==> src/rtl/fp_cmp_unit.sv <==
// Parametrised IEEE-754 comparator and MIN/MAX unit. Three-state sequencer:
// IDLE captures operands, CLASS classifies them, COMP registers results and pulses done.
module fp_cmp_unit #(
  parameter int EXP_W = 8,
  parameter int MAN_W = 23,
  localparam int W = 1 + EXP_W + MAN_W
) (
  input  logic         clk,
  input  logic         rst,
  input  logic         act,
  input  logic [1:0]   op,
  input  logic         sig,
  input  logic [W-1:0] in1,
  input  logic [W-1:0] in2,
  input  logic         clr_flags,
  output logic         busy,
  output logic         done,
  output logic         eq,
  output logic         less,
  output logic         great,
  output logic         unord,
  output logic         inv,
  output logic         inv_sticky,
  output logic [W-1:0] res
);

  typedef enum logic [1:0] {IDLE, CLASS, COMP} state_t;

  typedef struct packed {
    logic         zero;
    logic         nan;
    logic         snan;
    logic         sign;
    logic [W-2:0] mag;
  } cls_t;

  localparam logic [W-1:0] QNAN = {1'b0, {EXP_W{1'b1}}, 1'b1, {(MAN_W-1){1'b0}}};

  function automatic cls_t classify(input logic [W-1:0] x);
    cls_t c;
    logic exp_ones;
    logic frac_nz;
    exp_ones = &x[W-2:MAN_W];
    frac_nz  = |x[MAN_W-1:0];
    c.sign   = x[W-1];
    c.mag    = x[W-2:0];
    c.zero   = ~|x[W-2:0];
    c.nan    = exp_ones && frac_nz;
    c.snan   = c.nan && !x[MAN_W-1];
    return c;
  endfunction

  state_t       state_q, state_d;
  logic [W-1:0] a_q, b_q;
  logic [1:0]   op_q;
  logic         sig_q;
  cls_t         ca_q, cb_q;
  logic         done_q, eq_q, less_q, great_q, unord_q, inv_q, sticky_q, sticky_d;
  logic [W-1:0] res_q;

  logic         unord_c, eq_c, lt_raw, less_c, great_c, inv_c, is_cmp, is_min;
  logic [W-1:0] res_c;

  always_comb begin
    state_d = state_q;
    case (state_q)
      IDLE:    if (act) state_d = CLASS;
      CLASS:   state_d = COMP;
      COMP:    state_d = IDLE;
      default: state_d = IDLE;
    endcase
  end

  // Ordering: negative sign loses; equal signs compare magnitude, reversed when negative.
  always_comb begin
    is_min  = (op_q == 2'b01);
    is_cmp  = !(is_min || (op_q == 2'b10));
    unord_c = ca_q.nan || cb_q.nan;
    eq_c    = !unord_c && ((ca_q.zero && cb_q.zero) || (a_q == b_q));
    if (ca_q.sign != cb_q.sign) lt_raw = ca_q.sign;
    else if (ca_q.sign)         lt_raw = (ca_q.mag > cb_q.mag);
    else                        lt_raw = (ca_q.mag < cb_q.mag);
    less_c  = !unord_c && !eq_c && lt_raw;
    great_c = !unord_c && !eq_c && !lt_raw;
    inv_c   = ca_q.snan || cb_q.snan || (is_cmp && sig_q && unord_c);
    res_c   = '0;
    if (!is_cmp) begin
      if (ca_q.snan || cb_q.snan || (ca_q.nan && cb_q.nan)) res_c = QNAN;
      else if (ca_q.nan)                res_c = b_q;
      else if (cb_q.nan)                res_c = a_q;
      else if (ca_q.zero && cb_q.zero)  res_c = (is_min == ca_q.sign) ? a_q : b_q;
      else if (is_min)                  res_c = less_c ? a_q : b_q;
      else                              res_c = great_c ? a_q : b_q;
    end
  end

  // A setting done beats a coincident clear, whether clear lands on the COMP edge or the done cycle.
  always_comb begin
    sticky_d = sticky_q;
    if (clr_flags) sticky_d = 1'b0;
    if (((state_q == COMP) && inv_c) || (done_q && inv_q)) sticky_d = 1'b1;
  end

  always_ff @(posedge clk) begin
    if (rst) begin
      state_q  <= IDLE;
      done_q   <= 1'b0;
      eq_q     <= 1'b0;
      less_q   <= 1'b0;
      great_q  <= 1'b0;
      unord_q  <= 1'b0;
      inv_q    <= 1'b0;
      sticky_q <= 1'b0;
      res_q    <= '0;
    end else begin
      state_q  <= state_d;
      done_q   <= (state_q == COMP);
      sticky_q <= sticky_d;
      if (state_q == COMP) begin
        eq_q    <= eq_c;
        less_q  <= less_c;
        great_q <= great_c;
        unord_q <= unord_c;
        inv_q   <= inv_c;
        res_q   <= res_c;
      end
    end
  end

  always_ff @(posedge clk) begin
    if (state_q == IDLE && act) begin
      a_q   <= in1;
      b_q   <= in2;
      op_q  <= op;
      sig_q <= sig;
    end
    if (state_q == CLASS) begin
      ca_q <= classify(a_q);
      cb_q <= classify(b_q);
    end
  end

  assign busy       = (state_q != IDLE);
  assign done       = done_q;
  assign eq         = eq_q;
  assign less       = less_q;
  assign great      = great_q;
  assign unord      = unord_q;
  assign inv        = inv_q;
  assign inv_sticky = sticky_q;
  assign res        = res_q;

endmodule

==> config.mk <==
export PLATFORM = asap7
export DESIGN_NAME = fp_cmp_unit
export DESIGN_NICKNAME = d
export VERILOG_FILES = /design/src/rtl/fp_cmp_unit.sv
export SDC_FILE = /design/constraint.sdc
export NUM_CORES = 1
export LEC_CHECK = 0
export BUFFER_PORTS_ARGS = -buffer_cell BUFx2_ASAP7_75t_R
export CAP_MARGIN = 20
export CORE_MARGIN = 3
export CORE_UTILIZATION = 25
export CORNER = BC
export CTS_CLUSTER_DIAMETER = 40
export DETAILED_ROUTE_END_ITERATION = 16
export PLACE_DENSITY_LB_ADDON = 0.05
export SYNTH_ARGS = -nofsm -noshare
export SYNTH_HDL_FRONTEND = slang
export SYNTH_SLANG_ARGS = --single-unit
==> constraint.sdc <==
# times in ps, capacitances in fF
create_clock -name clk -period 405 [get_ports clk]
set_input_delay 40.5 -clock clk [delete_from_list [all_inputs] [get_ports clk]]
set_output_delay 40.5 -clock clk [all_outputs]
set_load 2 [all_outputs]
==> asap7_excerpts/config.mk <==
# From asap7/config.mk (excerpt)
# A value set with ?= is a default, which the design's own settings replace.
export DONT_USE_CELLS          = *x1p*_ASAP7* *xp*_ASAP7*
export DONT_USE_CELLS          += SDF* ICG*
export IO_PLACER_H             ?= M4
export IO_PLACER_V             ?= M5
export MIN_ROUTING_LAYER       ?= M2
export MIN_CLK_ROUTING_LAYER   ?= M4
export MAX_ROUTING_LAYER       ?= M7
==> asap7_excerpts/tech.lef <==
# From asap7/lef/asap7_tech_1x_201209.lef (excerpt)
LAYER M2
  TYPE ROUTING ;
  DIRECTION HORIZONTAL ;
  WIDTH 0.018 ;
  PITCH 0.045 0.036 ;
END M2
LAYER M3
  TYPE ROUTING ;
  DIRECTION VERTICAL ;
  PITCH 0.036 ;
  WIDTH 0.018 ;
END M3
LAYER M4
  TYPE ROUTING ;
  DIRECTION HORIZONTAL ;
  PITCH 0.048 ;
  WIDTH 0.024 ;
END M4
LAYER M5
  TYPE ROUTING ;
  DIRECTION VERTICAL ;
  PITCH 0.048 ;
  WIDTH 0.024 ;
END M5
LAYER M6
  TYPE ROUTING ;
  DIRECTION HORIZONTAL ;
  PITCH 0.064 ;
  WIDTH 0.032 ;
END M6
LAYER M7
  TYPE ROUTING ;
  DIRECTION VERTICAL ;
  PITCH 0.064 ;
  WIDTH 0.032 ;
  TYPE ROUTING ;
  DIRECTION VERTICAL ;
END M7
# From asap7/lef/asap7sc7p5t_28_R_1x_220121a.lef (excerpt)
SITE asap7sc7p5t
  CLASS CORE ;
  SIZE 0.054 BY 0.270 ;
END asap7sc7p5t
==> asap7_excerpts/setRC.tcl <==
# From asap7/setRC.tcl (excerpt)
# kohm/um and fF/um, for estimates until the routed wires are extracted.
set_layer_rc -layer M2 -resistance 4.62311E-02 -capacitance 1.84542E-01
set_layer_rc -layer M3 -resistance 3.63251E-02 -capacitance 1.53955E-01
set_layer_rc -layer M4 -resistance 2.03083E-02 -capacitance 1.89434E-01
set_layer_rc -layer M5 -resistance 1.93005E-02 -capacitance 1.71593E-01
set_layer_rc -layer M6 -resistance 1.18619E-02 -capacitance 1.76146E-01
set_layer_rc -layer M7 -resistance 1.25311E-02 -capacitance 1.47030E-01
set_wire_rc -signal -resistance 3.23151E-02 -capacitance 1.73323E-01
set_wire_rc -clock -resistance 5.13971E-02 -capacitance 1.44549E-01
==> asap7_excerpts/cells.lib <==
/* Parts of the Liberty data used for synthesis and timing (excerpt, values as in the source).
   Cells: for some kinds of gate, the type with the most total area after synthesis of run 1. Some
   cells of the worst setup path after layout of run 1 are included. Some of that path's arcs have
   their delay table, with only the index points near the path's slews and loads. Where several
   tables fit an arc's edges, the slowest sets its delay; tables that set no delay on this path are
   left out. Further tables are examples, with their first few index points only. Units and nominal
   conditions, the same in each file, are given once. Other cells, attributes and tables are
   omitted. */
/* asap7/lib/NLDM/asap7sc7p5t_AO_RVT_FF_nldm_211120.lib.gz */
library (asap7sc7p5t_AO_RVT_FF_nldm_211120) {
  delay_model : table_lookup;
  capacitive_load_unit (1,ff);
  leakage_power_unit : "1pW";
  time_unit : "1ps";
  voltage_unit : "1V";
  nom_temperature : 0;
  nom_voltage : 0.77;
  operating_conditions (PVT_0P77V_0C) {
    process : 1;
    temperature : 0;
    voltage : 0.77;
  }
  power_lut_template (power_template_7x7_x1) {
    variable_1 : input_transition_time;
    variable_2 : total_output_net_capacitance;
  }
  cell (AO21x1_ASAP7_75t_R) {
    area : 0.08748;
    leakage_power () {
      value : 82.0151;
    }
    pin (Y) {
      direction : output;
      function : "(A1 * A2) + (B)";
      internal_power () {
        related_pin : "B";
        when : "(!A1 * !A2)";
        rise_power (power_template_7x7_x1) {
          index_1 ("5, 10, 20");
          index_2 ("0.72, 1.44, 2.88");
          values ( \
            "0.124563, 0.130423, 0.135505", \
            "0.118582, 0.123404, 0.128664", \
            "0.11508, 0.119451, 0.125006" \
          );
        }
      }
    }
    pin (A1) {
      direction : input;
      capacitance : 0.620008;
    }
    pin (A2) {
      direction : input;
      capacitance : 0.634173;
    }
    pin (B) {
      direction : input;
      capacitance : 0.634463;
    }
  }
}
/* asap7/lib/NLDM/asap7sc7p5t_OA_RVT_FF_nldm_211120.lib.gz */
library (asap7sc7p5t_OA_RVT_FF_nldm_211120) {
  lu_table_template (delay_template_7x7_x1) {
    variable_1 : input_net_transition;
    variable_2 : total_output_net_capacitance;
  }
  cell (OA211x2_ASAP7_75t_R) {
    area : 0.11664;
    pin (Y) {
      direction : output;
      function : "(A1 * B * C) + (A2 * B * C)";
      timing () {
        related_pin : "C";
        timing_sense : positive_unate;
        timing_type : combinational;
        when : "(A1 * !A2 * B)";
        cell_rise (delay_template_7x7_x1) {
          index_1 ("5, 10, 20");
          index_2 ("2.88, 5.76");
          values ( \
            "23.0649, 27.8431", \
            "23.8461, 28.6242", \
            "25.1895, 29.9572" \
          );
        }
      }
    }
    pin (A1) {
      direction : input;
      capacitance : 0.541166;
    }
    pin (A2) {
      direction : input;
      capacitance : 0.570419;
    }
    pin (B) {
      direction : input;
      capacitance : 0.437017;
    }
    pin (C) {
      direction : input;
      capacitance : 0.447261;
    }
  }
  cell (OA21x2_ASAP7_75t_R) {
    area : 0.10206;
    leakage_power () {
      value : 118.393;
    }
    pin (Y) {
      direction : output;
      function : "(A1 * B) + (A2 * B)";
    }
    pin (A1) {
      direction : input;
      capacitance : 0.618357;
    }
    pin (A2) {
      direction : input;
      capacitance : 0.64849;
    }
    pin (B) {
      direction : input;
      capacitance : 0.636321;
    }
  }
}
/* asap7/lib/NLDM/asap7sc7p5t_SIMPLE_RVT_FF_nldm_211120.lib.gz */
library (asap7sc7p5t_SIMPLE_RVT_FF_nldm_250407) {
  lu_table_template (delay_template_7x7) {
    variable_1 : input_net_transition;
    variable_2 : total_output_net_capacitance;
  }
  cell (AND3x1_ASAP7_75t_R) {
    area : 0.08748;
    pin (Y) {
      direction : output;
      function : "(A * B * C)";
      timing () {
        related_pin : "C";
        timing_sense : positive_unate;
        timing_type : combinational;
        cell_rise (delay_template_7x7) {
          index_1 ("80, 160");
          index_2 ("0.72, 1.44, 2.88");
          values ( \
            "23.4045, 26.1564, 30.7353", \
            "27.0181, 29.9648, 34.7576" \
          );
        }
      }
    }
    pin (A) {
      direction : input;
      capacitance : 0.653322;
    }
    pin (B) {
      direction : input;
      capacitance : 0.612447;
    }
    pin (C) {
      direction : input;
      capacitance : 0.645417;
    }
  }
  cell (OR2x2_ASAP7_75t_R) {
    area : 0.08748;
    pin (Y) {
      direction : output;
      function : "(A) + (B)";
      timing () {
        related_pin : "B";
        timing_sense : positive_unate;
        timing_type : combinational;
        cell_rise (delay_template_7x7) {
          index_1 ("20, 40, 80, 160");
          index_2 ("23.04, 46.08, 92.16");
          values ( \
            "47.3896, 77.8063, 138.588", \
            "51.4196, 81.8846, 142.66", \
            "56.7025, 87.1543, 147.935", \
            "63.6392, 94.0728, 154.962" \
          );
        }
      }
    }
    pin (A) {
      direction : input;
      capacitance : 0.574119;
    }
    pin (B) {
      direction : input;
      capacitance : 0.572042;
    }
  }
  cell (XNOR2x1_ASAP7_75t_R) {
    area : 0.17496;
    pin (Y) {
      direction : output;
      function : "(A * B) + (!A * !B)";
      timing () {
        related_pin : "B";
        timing_sense : positive_unate;
        timing_type : combinational;
        when : "A";
        cell_rise (delay_template_7x7) {
          index_1 ("20, 40");
          index_2 ("0.72, 1.44, 2.88");
          values ( \
            "16.9695, 18.4264, 20.9045", \
            "19.5197, 21.0044, 23.5344" \
          );
        }
      }
    }
    pin (A) {
      direction : input;
      capacitance : 1.68122;
    }
    pin (B) {
      direction : input;
      capacitance : 1.69924;
    }
  }
}
/* asap7/lib/NLDM/asap7sc7p5t_SEQ_RVT_FF_nldm_220123.lib */
library (asap7sc7p5t_SEQ_RVT_FF_nldm_220123) {
  lu_table_template (delay_template_7x7) {
    variable_1 : input_net_transition;
    variable_2 : total_output_net_capacitance;
  }
  power_lut_template (passive_power_template_7x1) {
    variable_1 : input_transition_time;
  }
  cell (DFFHQNx1_ASAP7_75t_R) {
    area : 0.2916;
    leakage_power () {
      value : 150.698;
    }
    pin (QN) {
      direction : output;
      function : "IQN";
      timing () {
        related_pin : "CLK";
        timing_sense : non_unate;
        timing_type : rising_edge;
        cell_rise (delay_template_7x7) {
          index_1 ("10, 20, 40");
          index_2 ("1.44, 2.88, 5.76");
          values ( \
            "38.6193, 44.0722, 53.2093", \
            "41.225, 46.6707, 55.7888", \
            "44.9369, 50.3807, 59.4977" \
          );
        }
      }
    }
    pin (CLK) {
      direction : input;
      capacitance : 0.52201;
      internal_power () {
        when : "(!D * !QN)";
        fall_power (passive_power_template_7x1) {
          index_1 ("5, 10, 20");
          values ( \
            "0.729938, 0.724046, 0.718802" \
          );
        }
      }
    }
    pin (D) {
      direction : input;
      capacitance : 0.62135;
    }
    ff (IQN,IQNN) {
      clocked_on : "CLK";
      next_state : "!D";
    }
  }
}
# ---- The excerpt's cells in the synthesized netlist of run 1
# cell_type n total_area_um2
set synth_cell_usage {}
lappend synth_cell_usage {DFFHQNx1 178 51.905}
lappend synth_cell_usage {AO21x1 171 14.959}
lappend synth_cell_usage {OA21x2 73 7.450}
lappend synth_cell_usage {OA211x2 61 7.115}
lappend synth_cell_usage {AND3x1 61 5.336}
lappend synth_cell_usage {XNOR2x1 4 0.700}
lappend synth_cell_usage {OR2x2 7 0.612}
lappend synth_cell_usage {{types not in the excerpt (32)} 664 65.260}
lappend synth_cell_usage {{all cells} 1219 153.338}

# ---- Worst setup path after layout of run 1, arc by arc
# Loads are pin plus wire capacitance. Wire resistance can move a delay away from a plain table lookup.
dict set report layout_path_start {
  path_type {flip-flop to flip-flop}
  launch_clock_arrival_ps 61.5
}
# cell_type arc edges input_wire_delay_ps input_transition_ps fanout output_load_fF cell_delay_ps t_out_ps
set layout_arcs {}
lappend layout_arcs {DFFHQNx1 {CLK to QN} {rise to rise} 0.0 10.2 5 4.96 50.5 112.1}
lappend layout_arcs {XNOR2x1 {B to Y} {rise to rise} 0.3 39.0 1 0.61 19.2 131.5}
lappend layout_arcs {AND5x1 {D to Y} {rise to rise} 0.0 14.7 2 1.68 33.0 164.6}
lappend layout_arcs {AND4x1 {A to Y} {rise to rise} 0.2 17.5 2 1.99 26.7 191.5}
lappend layout_arcs {AND3x4 {B to Y} {rise to rise} 0.2 18.2 3 3.33 23.5 215.2}
lappend layout_arcs {AO211x2 {A1 to Y} {rise to rise} 0.2 11.2 1 0.52 20.6 236.1}
lappend layout_arcs {OA211x2 {C to Y} {rise to rise} 0.0 6.9 3 4.29 25.2 261.3}
lappend layout_arcs {XNOR2x1 {A to Y} {rise to rise} 1.2 20.3 11 9.99 35.0 297.5}
lappend layout_arcs {OR2x2 {B to Y} {rise to rise} 2.6 69.3 23 23.35 52.6 352.7}
lappend layout_arcs {AND3x1 {C to Y} {rise to rise} 6.9 80.9 1 1.10 24.9 384.4}
lappend layout_arcs {OA31x2 {A2 to Y} {rise to rise} 0.1 12.4 1 0.69 20.0 404.6}
dict set report layout_path_end {
  arrival_ps 404.7
  required_time_ps 457.2
  path_slack_ps 52.5
}

==> results of run 1 <==
[cells in the mapped netlist (all sizes together)]
| master | instances | area, µm² |
|---|---|---|
| NOR2 | 76 | 6.71 |
| AO211 | 1 | 0.233 |
| AND4 | 19 | 1.94 |
| OA21 | 73 | 7.45 |
| AOI21 | 10 | 1.17 |
| OAI22 | 4 | 0.583 |
| AO221 | 3 | 0.452 |
| OAI21 | 25 | 2.92 |
| OA22 | 5 | 0.729 |
| AO21 | 171 | 15.0 |
| OA221 | 2 | 0.467 |
| MAJ | 3 | 0.394 |
| NAND2 | 50 | 4.37 |
| OR5 | 8 | 0.933 |
| AND2 | 43 | 3.76 |
| XNOR2 | 24 | 3.91 |
| OA31 | 23 | 5.03 |
| DFFHQN | 178 | 51.9 |
| AND3 | 62 | 5.54 |
| OA211 | 61 | 7.12 |
| INV | 133 | 5.85 |
| XOR2 | 37 | 5.93 |
| AND5 | 5 | 0.583 |
| AOI211 | 35 | 6.12 |
| OR2 | 7 | 0.612 |
| BUF | 93 | 7.09 |
| OR4 | 7 | 0.714 |
| AO22 | 8 | 1.05 |
| OR3 | 50 | 4.42 |
| AOI22 | 2 | 0.292 |
| AO32 | 1 | 0.117 |
[layer usage]
layer | GRT usage (%) | up-vias
M7 | 0 | -
M6 | 0 | 0
M5 | 1.68 | 0
M4 | 2.42 | 74
M3 | 10.8 | 407
M2 | 15.4 | 6641
M1 | - | 4604
[path summary, 6_finish.rpt]
kind              depth (start not counted)  slack, ps         end      start
setup / recovery                         10         53      res[8]   cb_q[29]
hold / removal                            4          9  inv_sticky  clr_flags
setup reg to reg                         10         53      res[8]   cb_q[29]
hold reg to reg                           1         40    cb_q[27]   cb_q[27]
[registers in the layout, summed over array words and instances (netlist names), 2 cells and up]
signal and cells:
state_q 2, res 32, b_q 32, op_q 2
cb_q 35, ca_q 35, a_q 32
[worst max-delay path: cells and delay by family (launching register included)]
family          cells  cell delay, ps
flops               1              51
xor+xnor            2              54
compound gates      3              66
simple gates        5             161
[logic make-up after synthesis]
| group | count (synthesis) | share of synthesized area (%) |
|---|---|---|
| compound gates | 424 | 31.7 |
| simple gates | 327 | 19.3 |
| buf+inv | 226 | 8.43 |
| flops | 178 | 33.8 |
| xor+xnor | 61 | 6.42 |
| fa+ha+maj | 3 | 0.257 |
[per-stage QoR]
stage                     hold WS [ps]  worst slack (ps)  power, mW
final                             8.65              52.5       2.71
after global routing              3.08              42.4       2.80
after floorplan                   38.0              95.1       1.74
after global placement            39.3              54.7       1.86
after detailed placement          40.3              51.8       1.86
after CTS                         4.86              52.9       2.74
[area by class of cell]
| cell class | instances | area, µm² | area share (%) |
|---|---|---|---|
| multi-input cells | 815 | 88.6 | 49.3 |
| clock inverters | 3 | 0.248 | 0.138 |
| well taps | 180 | 5.25 | 2.92 |
| inverters | 133 | 5.85 | 3.25 |
| repair buffers | 267 | 20.1 | 11.2 |
| clock buffers | 29 | 7.81 | 4.35 |
| flip-flops and latches | 178 | 51.9 | 28.9 |
[where the power goes]
group	total, mW	internal (mW)	switching (mW)	leakage [nW]
clock	0.849	0.549	0.300	7.90
sequential	0.976	0.821	0.155	27.5
combinational	0.885	0.481	0.404	80.7
total	2.71	1.85	0.858	116
==> metrics.md, run 1 <==
| Metric | Value |
|---|---|
| Final setup vio count | 0 |
| Vias per cell | ~7.3 |
| Clock tree sinks | 178 |
| Yosys warns | 1 |
| Crit-path cells | XNOR2x1, AND5x1, AND4x1, AND3x4, AO211x2, OA211x2, XNOR2x1, OR2x2, AND3x1, OA31x2 |
| WP data required | 457 ps |
| Initial Util | around 26% |
| Top sig layer | M5 |
| Max frequency | 2840 MHz |
| CTS tree | done |
| Gate Count Post-Synth | about 1200 |
| Cell area after layout | 180 µm² |
| Core Util, Final | 29.9% |
| Placed Cells | 1438 |
| Unique masters post-synth | 39 |
| First-pass GRT wire length | 6940 µm |
| Synth Area per Inst | 0.126 µm² |
| Port Buf Inserts | 110 |
| Critical-path maximum fanout | 23 |
| Die X | 30.8 µm |
| Hold buffers post-CTS | 135 |
| Largest net degree at the start of global routing | 58 |
| Max-cap violation count | 0 |
| Post-synthesis instance area | 153 µm² |
| DR WL M4 | 325 µm |
| Clk slew on worst S/H paths | around 11 ps |
| HPWL after DPL | 3540 µm |
| Crit. End Element | register |
| Most common cell after layout, fill and taps aside | BUFx2 |
| Period minus WS final | ~350 ps |
| Slew @ Worst Pin | around 180 ps |
| Critical path class | reg2reg |
| Core Region | 601 µm² |
| Syn_nets | 1290 |
| Crit-path max cell delay | 53 ps |
| Final setup TNS | 0 ps |
| Starting DRT DRC Count | 197 |
| Number of buffers created by CTS | 17 |
| Router iterations before antenna repair | 4 |
| Most frequent cells in the layout | BUFx2 (249), DFFHQNx1 (178), AO21x1 (171) |
| Wire length per cell | ~3.0 µm |
| CTS max path bufs | 2 |
| Layout fillers | around 2800 |
| Fin cells | 1605 |
| Io pins | 111 |
| N_diodes | 0 |
| CP Launch Type | register |
| Post-DRT Antenna Nets | 0 |
| Synth Register Bits | 178 |
| Synth-to-Final Area Change | 17.3% |
| Post-Route WL | 4880 µm |
| Arr. time, crit path | 405 ps |
| DR DRC count | 0 |
| Post-cts sizing count | 0 |
| Status | complete, no violations |
| Die outline height | between 30 and 40 µm |
| WL M3 | 2060 µm |
| H-tree lvl count | 4 |
| Tcrit/Tclk final | around 87% |
| Overall Global Routing Usage | approximately 6.2% |
| Leakage | 116 nW |
| Post-CTS Setup Bufs | 0 |
| Via Count | 11726 |
| Clk_skew | 6.04 ps |
| Share of layout cells above drive strength 1 | about two fifths |
| Worst skew pair latency | 63 ps |
| Most frequent CP cell | XNOR2x1 |
| Final Max Slew Viols | 0 |
| Routed length on M2 | approximately 2300 µm |
| Max VDD drop | 0.00433 V |
| Seq/Total Area, Yosys | about a third |
| RSZ-0062 raised after global routing | no |
| PD cells | 15100 nW/µm² |
| Cell Area, Placed | roughly 160 µm² |
| Row count | 90 |
| GRT Residual Overflow | 0 |
| Die area | 946 µm² |
| Vias in the first global route | 10600 |
| Slew headroom | about 45% |
| Hold Fails Final Rpt | 0 |
| Final #Nets | 1483 |
| CTS Root Cell | BUFx8 |
| GPL Wtd Cong | about 0.55 |
| Slowest cell on crit path | OR2x2 |
| Hold Path Class | in2reg |
(Power assumes the default switching activity.)
==> run 2: changes to the inputs <==
--- a/config.mk
+++ b/config.mk
@@ -5,6 +5,7 @@
 export SDC_FILE = /design/constraint.sdc
 export NUM_CORES = 1
 export LEC_CHECK = 0
+export ABC_AREA = 1
 export BUFFER_PORTS_ARGS = -buffer_cell BUFx2_ASAP7_75t_R
 export CAP_MARGIN = 20
 export CORE_MARGIN = 3
@@ -13,6 +14,7 @@
 export CTS_CLUSTER_DIAMETER = 40
 export DETAILED_ROUTE_END_ITERATION = 16
 export PLACE_DENSITY_LB_ADDON = 0.05
+export SKIP_LAST_GASP = 1
 export SYNTH_ARGS = -nofsm -noshare
 export SYNTH_HDL_FRONTEND = slang
 export SYNTH_SLANG_ARGS = --single-unit
==> run 2 against run 1 <==
Effect of this change: cell count increased by 20%; critical path depth grew 7; sequential power barely moved; critical path type unchanged; worst setup slack got worse by 0.46 ps; cell area increased by 15%; largest cell class unchanged; routed wire length grew 23%; die area grew 18%; clock skew up 1.0 ps.
==> metrics.md, run 2 <==
| Metric | Value |
|---|---|
| Via Count | 13787 |
| PD cells | 15600 nW/µm² |
| Vias in the first global route | between 10000 and 15000 |
| CP Launch Type | register |
| Seq/Total Area, Yosys | 27.7% |
| Slew @ Worst Pin | 197 ps |
| Leading area contributor after synthesis | DFFHQNx1 |
| Top-count cell post-synth | AO21x1 |
| Hold Path Class | in2reg |
| Hold path endpoint | a_q[8] |
| Crit-path cells | INVx1, OAI22x1, NOR2x1, NAND2x1, NOR2x2, NAND2x2, NOR2x2, INVx2, OAI21x1, AOI21x1, BUFx6f, OAI21x1, AOI21x1, OAI21x1, AOI21x1, OAI21x1, AOI21x1 |
| Crit-path max cell delay | 47 ps |
| CTS max path bufs | 2 |
| Ys async rst share | 0% |
| First-pass GRT wire length | roughly 8500 µm |
| Io pins | 111 |
| CTS tree | done |
| DR DRC count | 0 |
| Synth Register Bits | 178 |
| Most common cell after layout, fill and taps aside | AO21x1 |
| Arr. time, crit path | between 400 and 500 ps |
| N_diodes | 0 |
| Period minus WS final | 353 ps |
| Routed length on M2 | around 2700 µm |
| Port Buf Inserts | 110 |
| Router iterations before antenna repair | 4 |
| Critical path class | reg2reg |
| Layout fillers | 3485 |
| Core Region | 738 µm² |
| RSZ-0062 raised after global routing | no |
| Max VDD drop | 0.00635 V |
| Final #Nets | around 1700 |
| Largest net degree at the start of global routing | 68 |
| Post-cts sizing count | 0 |
| CP bufs+invs | 3 |
| Synth-to-Final Area Change | 10.6% |
| R2r startpoint | cb_q[27] |
| WL M3 | 2830 µm |
| Post-synthesis instance area | 187 µm² |
| H-tree lvl count | 4 |
| Slew headroom | about two fifths |
| Initial Util | around 25% |
| CP delay by family, top | compound AO/OA/AOI/OAI gates |
| Overall Global Routing Usage | 6.42% |
| Yosys warns | 1 |
| Leakage | 130 nW |
| Max frequency | roughly 2800 MHz |
| Syn_nets | between 1500 and 2000 |
| Post-DRT Antenna Nets | 0 |
| Most frequent cells in the layout | AO21x1 (271), DFFHQNx1 (178), INVx1 (176) |
| Reg2reg end | res[17] |
| Final setup TNS | 0 ps |
| Post-Route WL | 6010 µm |
| Die outline height | ~33 µm |
| Final setup vio count | 0 |
| Synth top cells by count | AO21x1 (271), DFFHQNx1 (178), INVx1 (177) |
| CTS Root Cell | BUFx8 |
| Hold buffers post-CTS | 62 |
| Clk slew on worst S/H paths | 11 ps |
| Worst hold path startpoint | in1[8] |
| Row count | 100 |
| Top Registers | ca_q x35, cb_q x35 |
| Cells on worst reg2reg path | 17 |
| Post-CTS Setup Bufs | 0 |
| Clock tree sinks | 178 |
| Synth Area per Inst | 0.120 µm² |
| Hold Path Stages | 3 |
| GRT Residual Overflow | 0 |
| Crit. End Element | register |
| Final Max Slew Viols | 0 |
| WP data required | 454 ps |
| Vias per cell | 7.14 |
| Critical-path maximum fanout | 45 |
| HPWL after DPL | 4240 µm |
| Status | complete, no violations |
| Clk_skew | a little over 7 ps |
| Dominant synthesized flop cell | DFFHQNx1 |
| Synth top area cells | DFFHQNx1 (28%), AO21x1 (13%), OAI21x1 (9.5%), AOI21x1 (9.4%), NOR2x1 (6.1%) |
| Worst hold margin | 4.99 ps |
| DR WL M4 | 326 µm |
| Die area | 1110 µm² |
| Die X | 33.4 µm |
| Worst skew pair latency | between 60 and 70 ps |
| R2R Setup Slk | 52 ps |
| Unique masters post-synth | 41 |
| Hold Fails Final Rpt | 0 |
| Post-synth top area share | 27.7% |
| GPL Wtd Cong | approximately 0.54 |
| Starting DRT DRC Count | 119 |
| Tcrit/Tclk final | 87.1% |
| Top sig layer | M5 |
| Wire length per cell | 3.11 µm |
| Share of layout cells above drive strength 1 | between 20 and 25% |
| Gate Count Post-Synth | approximately 1600 |
| Max-cap violation count | 0 |
| Number of buffers created by CTS | 17 |
| Slowest cell on crit path | DFFHQNx1 |
-- run 2: report_power, final --
part	switching (mW)	internal, mW
combinational	0.852	0.582
sequential	0.158	0.822
clock	0.303	0.522
total	1.31	1.93
-- run 2: kinds of logic after synthesis --
| logic type | Yosys count | share of synthesized area, % |
|---|---|---|
| compound gates | 595 | 33.1 |
| simple gates | 425 | 23.2 |
| buf+inv | 295 | 10.4 |
| flops | 178 | 27.7 |
| xor+xnor | 65 | 5.62 |
-- run 2: metrics by stage --
stage | area, µm² | setup WS (ps) | power (mW) | cells | utilization, %
6_report | 207 | 52.1 | 3.24 | 1932 | 28.1
5_1_grt | 207 | 34.4 | 3.36 | 1932 | 28.1
4_1_cts | 207 | 51.3 | 3.26 | 1932 | 28.1
3_5_place_dp | 195 | 75.3 | 2.43 | 1840 | 26.4
3_3_place_gp | 195 | 78.3 | 2.42 | 1840 | 26.4
2_1_floorplan | 187 | 127 | 2.34 | 1558 | -
-- run 2: tightest hold or removal path, cell delays in order --
cell	delay [ps]
BUFx2	11
AND3x1	14
AO21x1	14
-- run 2: metal layers --
layer	global-route usage (%)	up-vias
M7	0	-
M6	0	0
M5	1.44	0
M4	2.02	80
M3	12.6	397
M2	15.1	7894
M1	-	5416
-- run 2: how the worst max path moves through the flow --
stage                    start  slack (ps)      end  cells after the start
global placement      cb_q[27]          78  res[15]                     16
floorplan             ca_q[28]         127   res[4]                     18
global route          ca_q[20]          34  res[19]                     18
finish                cb_q[27]          52  res[17]                     17
CTS                 state_q[0]          51     busy                      5
detailed placement    cb_q[27]          75  res[22]                     16
-- run 2: layout make-up --
class                      instances  area (µm²)  area share [%]
clock buffer                      26        7.30            3.53
sequential                       178        51.9            25.1
tap                              251        7.32            3.53
clock inverter                     4       0.350           0.169
timing repair buffer             205        15.9            7.67
inverter                         183        8.12            3.92
multi-input combinational       1085         116            56.1
==> run 3: changes to the inputs <==
--- a/config.mk
+++ b/config.mk
@@ -6,13 +6,13 @@
 export NUM_CORES = 1
 export LEC_CHECK = 0
 export ABC_AREA = 1
-export BUFFER_PORTS_ARGS = -buffer_cell BUFx2_ASAP7_75t_R
 export CAP_MARGIN = 20
 export CORE_MARGIN = 3
 export CORE_UTILIZATION = 25
 export CORNER = BC
 export CTS_CLUSTER_DIAMETER = 40
 export DETAILED_ROUTE_END_ITERATION = 16
+export DONT_BUFFER_PORTS = 1
 export PLACE_DENSITY_LB_ADDON = 0.05
 export SKIP_LAST_GASP = 1
 export SYNTH_ARGS = -nofsm -noshare
==> run 3 against run 2 <==
Effect of this change: worst setup slack better by 17 ps; maximum frequency rose by 5.1%; flip-flop and latch count is the same; highest routed layer unchanged; largest power group unchanged.
==> metrics.md, run 3 (synthesis results as in run 2) <==
| Metric | Value |
|---|---|
| Hold Path Class | in2reg |
| CP delay by family, top | buffers and inverters |
| Hold Fails Final Rpt | 0 |
| Max VDD drop | 0.00829 V |
| Worst skew pair latency | 64 ps |
| Top Registers | ca_q x35, cb_q x35 |
| Power Total | 3.23 mW |
| Post-CTS Setup Bufs | 0 |
| Slew @ Worst Pin | ~250 ps |
| DR WL M4 | 354 µm |
| Final #Nets | roughly 1700 |
| Cell Area, Placed | 187 µm² |
| Critical path depth in cells | 4 |
| Slew headroom | between 20% and 30% |
| Io pins | 111 |
| Worst slack, placed | 83.1 ps |
| RSZ-0062 raised after global routing | no |
| Core Util, Final | 27.7% |
| Wire length per cell | 3.11 µm |
| Critical path class | reg2out |
| Max frequency | 2980 MHz |
| Final Max Slew Viols | 0 |
| Setup crit end | busy |
| Clock tree sinks | 178 |
| GRT Residual Overflow | 0 |
| Placed Cells | 1730 |
| Slowest cell on crit path | BUFx3 |
| Leakage | roughly 130 nW |
| Crit-path max cell delay | approximately 60 ps |
| Final setup vio count | 0 |
| Max-cap violation count | 0 |
| Fin cells | 1889 |
| First-pass GRT wire length | 8430 µm |
| Die outline height | 33.4 µm |
| Routed length on M2 | 2680 µm |
| Post-Route WL | 5880 µm |
| Most frequent CP cell | BUFx3 |
| Share of layout cells above drive strength 1 | 20.0% |
| Cells on worst reg2reg path | 14 |
| Crit. End Element | output port |
| Largest net degree at the start of global routing | 68 |
| CTS tree | done |
| WL M3 | 2690 µm |
| Cell area after layout | 205 µm² |
| R2R Setup Slk | between 70 and 80 ps |
| Port Buf Inserts | 0 |
| H-tree lvl count | 4 |
| Starting DRT DRC Count | between 150 and 200 |
| HPWL after DPL | 4210 µm |
| Arr. time, crit path | 295 ps |
| Worst hold margin | 5.12 ps |
| Initial Util | around a quarter |
| Status | complete, no violations |
| Period minus WS final | 336 ps |
| Core Region | 738 µm² |
| Die area | 1110 µm² |
| CTS Root Cell | BUFx8 |
| Crit-path cells | BUFx3, AND2x2, BUFx3, INVx1 |
| Row count | 100 |
| Vias in the first global route | 12653 |
| Tcrit/Tclk final | 82.9% |
| CP Launch Type | register |
| Synth-to-Final Area Change | 9.29% |
| Critical-path maximum fanout | 67 |
| Most frequent cells in the layout | AO21x1 (271), DFFHQNx1 (178), INVx1 (176) |
| N_diodes | 0 |
| Clk_skew | around 5.8 ps |
| Most common cell after layout, fill and taps aside | AO21x1 |
| CP bufs+invs | 3 |
| Number of buffers created by CTS | 17 |
| Via Count | 13629 |
| Die X | 33.4 µm |
| DR DRC count | 0 |
| CTS max path bufs | 2 |
| WP data required | 365 ps |
| Final worst-path setup slack | slightly below 70 ps |
| Post-DRT Antenna Nets | 0 |
| R2r startpoint | b_q[0] |
| Final setup TNS | 0 ps |
| Vias per cell | 7.21 |
| Overall Global Routing Usage | ~6.3% |
| Router iterations before antenna repair | 4 |
| Worst setup path start | state_q[0] |
| Reg2reg end | res[13] |
| PD cells | 15800 nW/µm² |
| GPL Wtd Cong | ~0.54 |
| Clk slew on worst S/H paths | 13 ps |
-- run 3: worst min-delay path by stage --
stage	cells past startpoint	slack, ps	startpoint	to
finish	3	5	op[1]	op_q[1]
floorplan	1	40	ca_q[26]	ca_q[26]
detailed placement	1	42	ca_q[26]	ca_q[26]
CTS	3	0.09	in2[8]	b_q[8]
global placement	1	42	ca_q[26]	ca_q[26]
global route	3	0.9	op[1]	op_q[1]
-- run 3: tightest hold or removal path, cell delays in order --
cell    delay (ps)
BUFx2           11
AND3x1          14
AO21x1          13
-- run 3: layer usage --
metal | share of wire (%) | up-vias | track usage (%)
M7 | 0 | - | 0
M6 | 0 | 0 | 0
M5 | 2.6 | 0 | 1.50
M4 | 6.0 | 97 | 2.04
M3 | 46 | 452 | 12.1
M2 | 46 | 7754 | 15.0
M1 | - | 5326 | -
-- run 3: final cells by class --
class                           instances  area, µm²
Tap cell                              251       7.32
Clock buffer                           21       6.65
Inverter                              183       8.12
Timing Repair Buffer                  161       13.0
Multi-Input combinational cell       1085        116
Sequential cell                       178       51.9
Fill cell                            3482        533
Clock inverter                         10       1.44
-- run 3: timing repair --
action | 4_1_cts | 5_1_grt
endpoints found under the hold margin | 105 | 3
endpoints found under the setup margin | 0 | 0
hold buffers | 127 | 1
resized for setup | 0 | 0
-- run 3: power breakdown --
group          switching, mW  leakage (nW)  internal [mW]
combinational          0.843          92.0          0.585
clock                  0.328          7.55          0.496
sequential             0.158          28.2          0.821
